File: src/rtl/im_boot_loader.sv
// im_boot_loader
// Copies WORD_COUNT 16-bit words from board Flash into the instruction memory
// (Ram2) write port after reset, holding the CPU stalled until the image is in
// place. Once done, the write port is idle and Ram2 reverts to fetch-only use.
//
// Ports
//   Clk          system clock, rising edge
//   Rst          asynchronous active-low reset
//   BootStart    restart request, honoured only once the copy is done
//   Flash_addr   Flash word address (FLASH_BASE + idx, wraps at 23 bits)
//   Flash_data   Flash read data
//   Flash_CE     Flash chip enable, active-low
//   Flash_OE     Flash output enable, active-low
//   Flash_WE     Flash write enable, active-low, tied inactive
//   ImWrite      instruction memory write strobe (one cycle per word)
//   ImWriteAddr  Ram2 word address (= idx)
//   ImWriteData  Ram2 write data
//   CpuStall     1 = hold PC and fetch
//   BootDone     1 = image loaded
module im_boot_loader #(
  parameter int unsigned WORD_COUNT = 512,
  parameter logic [22:0] FLASH_BASE = 23'h0,
  parameter int unsigned FLASH_WAIT = 3
) (
  input  logic        Clk,
  input  logic        Rst,
  input  logic        BootStart,
  output logic [22:0] Flash_addr,
  input  logic [15:0] Flash_data,
  output logic        Flash_CE,
  output logic        Flash_OE,
  output logic        Flash_WE,
  output logic        ImWrite,
  output logic [15:0] ImWriteAddr,
  output logic [15:0] ImWriteData,
  output logic        CpuStall,
  output logic        BootDone
);

  typedef enum logic [2:0] {
    S_START,
    S_ADDR,
    S_WAIT,
    S_LATCH,
    S_WRITE,
    S_RECOVER,
    S_DONE
  } state_t;

  localparam logic [15:0] LAST_IDX  = 16'(WORD_COUNT - 1);
  localparam bit          NO_WAIT   = (FLASH_WAIT == 0);
  // WAIT lasts cnt+1 cycles, so the counter is loaded one short.
  localparam logic [3:0]  WAIT_LOAD = NO_WAIT ? 4'd0 : 4'(FLASH_WAIT - 1);

  state_t      state;
  state_t      state_nxt;
  logic [15:0] idx;
  logic [3:0]  wait_cnt;
  logic [15:0] data_q;
  logic        flash_en;

  // State register
  always_ff @(posedge Clk or negedge Rst) begin
    if (!Rst) begin
      state <= S_START;
    end else begin
      state <= state_nxt;
    end
  end

  // Word index, wait counter and captured Flash word
  always_ff @(posedge Clk or negedge Rst) begin
    if (!Rst) begin
      idx      <= '0;
      wait_cnt <= '0;
      data_q   <= '0;
    end else begin
      case (state)
        S_ADDR:    wait_cnt <= WAIT_LOAD;
        S_WAIT:    if (wait_cnt != '0) wait_cnt <= wait_cnt - 4'd1;
        S_LATCH:   data_q <= Flash_data;
        // idx stays on the last word in DONE so ImWriteAddr never wraps.
        S_RECOVER: if (idx != LAST_IDX) idx <= idx + 16'd1;
        S_DONE:    if (BootStart) idx <= '0;
        default:   ;
      endcase
    end
  end

  // Next-state logic
  always_comb begin
    state_nxt = state;
    case (state)
      S_START:   state_nxt = S_ADDR;
      S_ADDR:    state_nxt = NO_WAIT ? S_LATCH : S_WAIT;
      S_WAIT:    if (wait_cnt == '0) state_nxt = S_LATCH;
      S_LATCH:   state_nxt = S_WRITE;
      S_WRITE:   state_nxt = S_RECOVER;
      S_RECOVER: state_nxt = (idx == LAST_IDX) ? S_DONE : S_ADDR;
      S_DONE:    if (BootStart) state_nxt = S_START;
      default:   state_nxt = S_START;
    endcase
  end

  // Outputs: decoded from state and registers only, never from inputs.
  always_comb begin
    flash_en    = 1'b0;
    ImWrite     = 1'b0;
    CpuStall    = 1'b1;
    BootDone    = 1'b0;
    case (state)
      S_ADDR, S_WAIT, S_LATCH: flash_en = 1'b1;
      S_WRITE:                 ImWrite  = 1'b1;
      S_DONE: begin
        CpuStall = 1'b0;
        BootDone = 1'b1;
      end
      default: ;
    endcase
    Flash_CE    = ~flash_en;
    Flash_OE    = ~flash_en;
    Flash_WE    = 1'b1;
    Flash_addr  = FLASH_BASE + {7'd0, idx};
    ImWriteAddr = idx;
    ImWriteData = data_q;
  end

endmodule

File: config.mk
export PLATFORM = asap7
export DESIGN_NAME = im_boot_loader
export DESIGN_NICKNAME = d
export VERILOG_FILES = /design/src/rtl/im_boot_loader.sv
export SDC_FILE = /design/constraint.sdc
export NUM_CORES = 1
export LEC_CHECK = 0
export ABC_AREA = 1
export BUFFER_PORTS_ARGS = -buffer_cell BUFx3_ASAP7_75t_R
export CORE_ASPECT_RATIO = 0.9
export CORE_MARGIN = 1
export CORE_UTILIZATION = 54
export CORNER = WC
export CTS_CLUSTER_DIAMETER = 15
export DETAILED_ROUTE_END_ITERATION = 8
export MAX_ROUTING_LAYER = M5
export PLACE_DENSITY = 0.84
export SLEW_MARGIN = 5
export SYNTH_ARGS = -nofsm -noshare
export SYNTH_HDL_FRONTEND = slang
export SYNTH_SLANG_ARGS = --single-unit
File: constraint.sdc
# times in ps, capacitances in fF
create_clock -name Clk -period 430 [get_ports Clk]
set_input_delay 64.5 -clock Clk [delete_from_list [all_inputs] [get_ports Clk]]
set_output_delay 64.5 -clock Clk [all_outputs]
set_load 2 [all_outputs]
# After elaboration in Yosys (flattened, before gate mapping)
# Index checks and enable logic that the tools add are counted.
# W data, S select, Z words.
[classes]
addsub = 2
n_eq_ne = 12
n_bitwise = 1
muxes = 13
n_reduce_logical = 9
[ops]
columns = ["cell", "n"]
rows = [
  ["$mux W16", 2],
  ["$pmux W16 S2", 1],
  ["$pmux W3 S7", 1],
  ["$add A16 B1 Y16 const B", 1],
  ["$eq A16 B9 Y1 const B", 1],
  ["$ne A16 B9 Y1 const B", 1],
  ["$eq A3 B3 Y1 const B", 3],
  ["$mux W3", 3],
  ["$ne A2 B2 Y1 const B", 4],
  ["$pmux W4 S2", 1],
  ["$eq A3 B2 Y1 const B", 2],
  ["$logic_not A4 Y1", 1],
  ["$mux W1", 4],
  ["$mux W4", 1],
  ["$reduce_and A2 Y1", 2],
  ["$reduce_bool A2 Y1", 2],
  ["$reduce_bool A4 Y1", 1],
  ["$sub A4 B1 Y4 const B", 1],
  ["$eq A3 B1 Y1 const B", 1],
  ["$logic_not A3 Y1", 1],
  ["$reduce_and A3 Y1", 1],
  ["$reduce_or A3 Y1", 1],
  ["$not A1 Y1", 1],
]
[word_totals]
in_bits = 19
word_cells = 41
regBits = 39
out_inout_bits = 61

# Depth between registers and ports, before layout
# Gate-level depths: netlist of run 1.
[depth]
ltp_word = 4
ltp_mapped = 10
depth_no_buf = 8

# Worst setup path after synthesis of run 1
# OpenSTA, ideal clock, no wires.
[synth_path]
kind = "flip-flop to flip-flop"
start = "reg state[1]"
end = "reg idx[14] (netlist: ImWriteAddr[14])"
synth_period_minus_slack_ps = 407.3
required_ps = 394.0
path_buffers = 2
path_stages_with_launch = 10
slack_ps = 22.7
setup_ps = 36.0
arrival_ps = 371.3
path_cell_list = "DFFASRHQNx1 NOR2x2 AND2x4 BUFx12f INVx11 NOR2x2 AOI21x1 BUFx6f NAND2x2 NAND2x2"
[synth_via]
elab_chain_len = 3
word_cells_on_any_way = 7
classes_between = "eq/ne: 4; mux: 1; reduce/logical: 2"
[synth_lines]
columns = ["element", "line_no", "rtl"]
rows = [
  ["start, declared", "55", "state_t state;"],
  ["start signal, assigned", "67", "state <= state_nxt;"],
  ["$eq A3 B3 Y1", "78", "case (state)"],
  ["$ne A2 B2 Y1 (no line) / $reduce_bool A2 Y1 (equally long branches)", "n/a", ""],
  ["$reduce_and A3 Y1 (no line)", "n/a", ""],
  ["end signal, assigned", "83", "S_RECOVER: if (idx != LAST_IDX) idx <= idx + 16'd1;"],
  ["end, declared", "57", "logic [15:0] idx;"],
]
# Parallel ways exist; a longest one is shown, timed or not.
# A chain may end at the register's enable or synchronous reset.

# Worst setup path after layout of run 1
[layout_path]
start = "reg state[2]"
end = "out ImWrite"
[layout_via]
elab_chain_len = 2
[layout_lines]
columns = ["element", "line_no", "rtl"]
rows = [
  ["$eq A3 B3 Y1", "111", "case (state)"],
  ["$mux W1", "111", ""],
  ["end, declared", "33", "output logic ImWrite,"],
]
# No other way between the ends.

==> results of run 1 <==
flip-flops by register name (all words and copies together) (netlist names):
signal,count
ImWriteAddr,16
ImWriteData,16
wait_cnt,4
state,3
critical path, cell delays in order, from the launching register on:
cell         delay (ps)
DFFASRHQNx1         130
INVx1                35
BUFx3                39
AND3x1               37
BUFx3                30
per-layer routing:
metal,vias to the layer above,GRT usage
M7,-,-
M6,0,-
M5,0,0.0364
M4,52,0.0190
M3,194,0.173
M2,1458,0.189
M1,1115,-
metrics by stage:
| stage | util | hold WS [ps] |
|---|---|---|
| final | 0.710 | 12.8 |
| after global routing | 0.710 | 11.1 |
| after CTS | 0.703 | 10.5 |
| after detailed placement | 0.672 | 90.7 |
| after global placement | 0.672 | 88.7 |
| after floorplan | - | 36.3 |
final cells by class:
class | instances | area (µm²)
Clock buffer | 5 | 0.365
Clock inverter | 3 | 0.481
Tap cell | 58 | 1.69
Fill cell | 357 | 20.1
Sequential cell | 39 | 14.8
Multi-Input combinational cell | 176 | 18.1
Inverter | 48 | 2.33
Timing Repair Buffer | 113 | 9.46
Tie cell | 47 | 2.06
cell families (layout without fill, tap and decap cells):
group                     count (synthesis)  in the layout  share of synthesized area
other                                     2             47                    0.00228
DFF                                      39             39                      0.385
AOI/OAI and AO/OA                        62             62                      0.166
buffers and inverters                    85            169                      0.143
xor gates and xnor gates                  2              2                    0.00835
and+or+nand+nor                         112            112                      0.296
final timing paths:
| path | startpoint | to | slack (ps) | cells after the start |
|---|---|---|---|---|
| max | state[2] | ImWrite | 11 | 4 |
| min | BootStart | state[2] | 13 | 4 |
| max reg2reg | ImWriteAddr[8] | ImWriteAddr[1] | 14 | 7 |
| min reg2reg | wait_cnt[2] | wait_cnt[2] | 89 | 1 |
| max in group asynchronous | Rst | ImWriteData[4] | 358 | 2 |
| min in group asynchronous | Rst | ImWriteAddr[7] | 20 | 2 |
power groups by stage:
stage / logic, µW / registers [µW] / clock network, µW
final: 257 / 140 / 43.5
after global placement: 245 / 143 / 0
after CTS: 253 / 140 / 44.5
after global routing: 270 / 142 / 46.6
after floorplan: 188 / 141 / 0
after detailed placement: 248 / 143 / 0
placed cells by master, fill, tap and decap left out, types with 11 or more instances in the layout:
cell,instances
BUFx3,74
INVx1,43
BUFx2,42
TIEHIx1,40
DFFASRHQNx1,39
NOR2x1,36
NAND2x1,32
AO21x1,27
OAI21x1,18
AOI21x1,13
AND3x1,11
what timing repair did:
| item | in CTS | in global routing |
|---|---|---|
| setup buffers | 1 | 5 |
| endpoints found under the setup margin | 1 | 11 |
| hold endpoints to repair | 25 | 0 |
| pin swaps | 0 | 2 |
| hold buffers | 17 | 0 |
| gates resized for setup | 0 | 2 |
==> metrics.cfg, run 1 <==
[outcome]
status=finished clean

[clocking]
clk_latency_ps=83
clkTransAtPathRegs_ps=65
cts_buffers=5
cts_tree=built
cts.sinks=39
root_buffer=BUFx2
htree_levels=2
clock_path_buffers=2

[floorplanning]
fp.dieArea_um2=109
num_rows=29
io-pin-count=80
fp.dieH_um=10.0
initial_core_util=0.554
die_w_um=10.9
core_area_um2=69.3

[drt]
wl_m2_um=271
vias=2819
dr_wl_m3_um=351
wl_um=732
drc_errors=0
drt_iter0_drc=63
drt_pass1_iterations=3
m4_length_um=61
routed_via_density=5.76
top_layer=M5
ant_nets=0
wire_per_inst_um=1.50

[global_route]
grt-ovfl-total=0
grt_pass1_vias=2778
grt_pass1_wl_um=1220
grt_max_degree=40
grt_use_total=0.111

[layout]
antenna_cells=0
drive_gt1_frac=0.348
stdcell_area_um2=49.3
layout.nets=449
area_growth_pct=28.2
finalNonFillerCells=489

[timing]
hold_viol=0
worstMarginPinSlew_ps=177
fmax_mhz=2390
tns_ps=0
setup_violations=0
finalCritPeriodShare=0.974
fin_ws_ps=11.2
min_period_ps=419
drv_slew=0
slew_headroom=0.448
finClkSkew_ps=10.0

[flow_run]
max-cap-violations=0

[place]
dp_hpwl_um=572
numPortBuffers=71
place_area_um2=46.6
gp_congestion=0.590
pre_cts_ws_ps=11.7
placed_cells=458

[worst_setup_path]
worstPathRequired_ps=366
arrival_ps=354
critPathMaxFanout=5
start_kind=flip-flop
crit_path_end_kind=primary output
critPathKind=flip-flop to primary output

[yosys]
synth_cell_type_count=28
yosysWarnings=1
synth_area_leaders=DFFASRHQNx1 (38%), NOR2x1 (8.2%), NAND2x1 (7.3%), AO21x1 (6.1%), BUFx2 (5.5%)
synth.most_common_cell=INVx1
synthCells=302
ys_top_cells_by_count=INVx1 (43), DFFASRHQNx1 (39), NOR2x1 (36)
synth.yosys.seq_area_share=0.385
synth_top_area_frac=0.385
ys_ff_latch=39
synth_top_cell_by_area=DFFASRHQNx1
netlist_area_um2=38.4
synthFlopType=DFFASRHQNx1
synthArstFlopShare=1.00
avgSynthCellArea_um2=0.127

[power]
pwr-share-clk=0.099
cellLeakagePower_uw=0.590
comb_power_share=0.584
powerDensity_mw_per_mm2=8930
switching_share=0.435
power_frac_seq=0.317
power_uw=440
ir_drop_uv=2870
p_switching_uw=191
p_int_uw=248

[hold_path]
holdCritPathClass=input pin to flip-flop

No activity file was read; power rests on OpenSTA's default activity.
==> run 2: changes to the inputs <==
--- a/config.mk
+++ b/config.mk
@@ -9,12 +9,12 @@
 export BUFFER_PORTS_ARGS = -buffer_cell BUFx3_ASAP7_75t_R
 export CORE_ASPECT_RATIO = 0.9
 export CORE_MARGIN = 1
-export CORE_UTILIZATION = 54
+export CORE_UTILIZATION = 43
 export CORNER = WC
 export CTS_CLUSTER_DIAMETER = 15
 export DETAILED_ROUTE_END_ITERATION = 8
 export MAX_ROUTING_LAYER = M5
-export PLACE_DENSITY = 0.84
+export PLACE_DENSITY = 0.7
 export SLEW_MARGIN = 5
 export SYNTH_ARGS = -nofsm -noshare
 export SYNTH_HDL_FRONTEND = slang
==> run 2 against run 1 <==
Net effect:
- critical endpoint is now ImWriteAddr[14]
- clock-buffer cell count unchanged
- flip-flop and latch count is the same
- clock skew fell by 1.4 ps
- register-to-register slack about the same
- maximum frequency increased by 0.45%
- critical path depth increased by 5
- highest routed layer unchanged
- sequential power is essentially flat
- utilization shrank 13 points
- cell count is 1.6% higher
==> metrics.cfg, run 2 (synthesis gave the netlist of run 1 again) <==
[floorplanning]
core_area_um2=85.8
initial_core_util=0.448
num_rows=32
die_w_um=12.0
fp.dieArea_um2=131
fp.dieH_um=11.0
io-pin-count=80

[timing]
hold-worst-slack_ps=14.6
finClkSkew_ps=8.57
min_period_ps=417
finalCritPeriodShare=0.970
slew_headroom=0.432
worstMarginPinSlew_ps=182
fmax_mhz=2400
hold_viol=0
setup_violations=0
drv_slew=0

[power]
powerDensity_mw_per_mm2=8920
power_uw=444
switching_share=0.433
power_frac_seq=0.313
comb_power_share=0.588
pwr-share-clk=0.099
ir_drop_uv=3770
p_int_uw=251
p_switching_uw=192
cellLeakagePower_uw=0.598

[hold_path]
holdCritPathClass=input pin to flip-flop

[drt]
wl_um=719
wire_per_inst_um=1.45
drt_iter0_drc=78
ant_nets=0
drt_pass1_iterations=2
routed_via_density=5.63
vias=2796
drc_errors=0

[flow_run]
max-cap-violations=0

[layout]
area_growth_pct=29.4
drive_gt1_frac=0.351
antenna_cells=0
layout.nets=451
final_common_cell=BUFx3
final_cell_mix=BUFx3 (73), INVx1 (43), BUFx2 (42)
post-route-util=0.579

[worst_setup_path]
max_stage_delay_ps=131
critPathKind=flip-flop to flip-flop
crit_chain=BUFx6f, NOR2x1, AND2x2, NAND2x1, INVx1, AOI21x1, NOR2x1, NAND2x2, NAND2x2
worstPathRequired_ps=488
cp_top_family=simple AND/OR/NAND/NOR gates
critPathMaxFanout=4
cpMaxStageDelayCell=DFFASRHQNx1
crit_path_end_kind=flip-flop
arrival_ps=475
worstPathBufferInverterCount=2
start_kind=flip-flop

[global_route]
grt_use_m4=0.0184
grt-ovfl-total=0
use_m2=0.167
globalRoute.busiestLayer=M2
grt_pass1_vias=2654
grt_use_total=0.0907
grt.m3_usage=0.132
grt_max_degree=40
grt_pass1_wl_um=1210

[clocking]
cts.sinks=39
root_buffer=BUFx2
cts_buffers=5
htree_levels=2
clk_latency_ps=82
cts_tree=built
clkTransAtPathRegs_ps=64
clock_path_buffers=2

[place]
dp_hpwl_um=557
numPortBuffers=71
gp_congestion=0.546

[outcome]
status=finished clean

==> run 2: cell count changes in the layout (fill, tap and decap cells not counted), sizes merged <==
cell	before	now
BUF	118	120
==> run 2: power groups by stage <==
stage	combinational (µW)	clock, µW	sequential (µW)
after floorplan	188	0	141
after CTS	253	45.6	140
final	261	44.0	139
after global routing	275	47.4	141
after global placement	246	0	143
after detailed placement	248	0	143
==> run 2: through the flow <==
stage	setup WS, ps	instance area [µm²]	setup TNS [ps]	cells
finish	13.1	49.7	0	497
global placement	19.4	46.6	0	461
global route	-0.404	49.7	-0.404	497
floorplan	22.7	40.4	0	347
CTS	0.347	48.8	0	487
detailed placement	12.2	46.6	0	461
==> run 2: timing repair <==
action / CTS / global route
hold endpoints to repair: 20 / 0
pin swaps: 0 / 3
resized for setup: 0 / 2
hold buffers: 17 / 0
setup buffers: 1 / 10
endpoints found under the setup margin: 1 / 7
==> run 2: metal layers <==
layer	part of all wire	wire length [µm]	vias to the layer above
M6	0	0	0
M5	0.051	37	0
M2	0.40	290	1499
M7	0	0	-
M4	0.070	50	51
M1	-	-	1119
M3	0.48	342	127
==> run 2: cell type report <==
| type | count | area [µm²] |
|---|---|---|
| Sequential cell | 39 | 14.8 |
| Clock inverter | 3 | 0.481 |
| Multi-Input combinational cell | 176 | 18.1 |
| Clock buffer | 5 | 0.365 |
| Timing Repair Buffer | 115 | 9.75 |
| Inverter | 48 | 2.33 |
| Tap cell | 64 | 1.87 |
| Tie cell | 47 | 2.06 |
| Fill cell | 433 | 36.1 |
==> run 2: tightest hold or removal path: stages <==
cell     delay (ps)
BUFx3            21
NOR2x2           18
INVx2            15
OAI21x1          12
==> run 2: path summary, 6_finish.rpt <==
kind                       cells past startpoint               to           start  slack (ps)
setup / recovery                               9  ImWriteAddr[14]  ImWriteAddr[8]          13
hold / removal                                 4         state[2]       BootStart          15
setup reg to reg                               9  ImWriteAddr[14]  ImWriteAddr[8]          13
hold reg to reg                                1      wait_cnt[2]     wait_cnt[2]          90
max in group asynchronous                      2   ImWriteAddr[0]             Rst         357
min in group asynchronous                      2  ImWriteData[15]             Rst          22
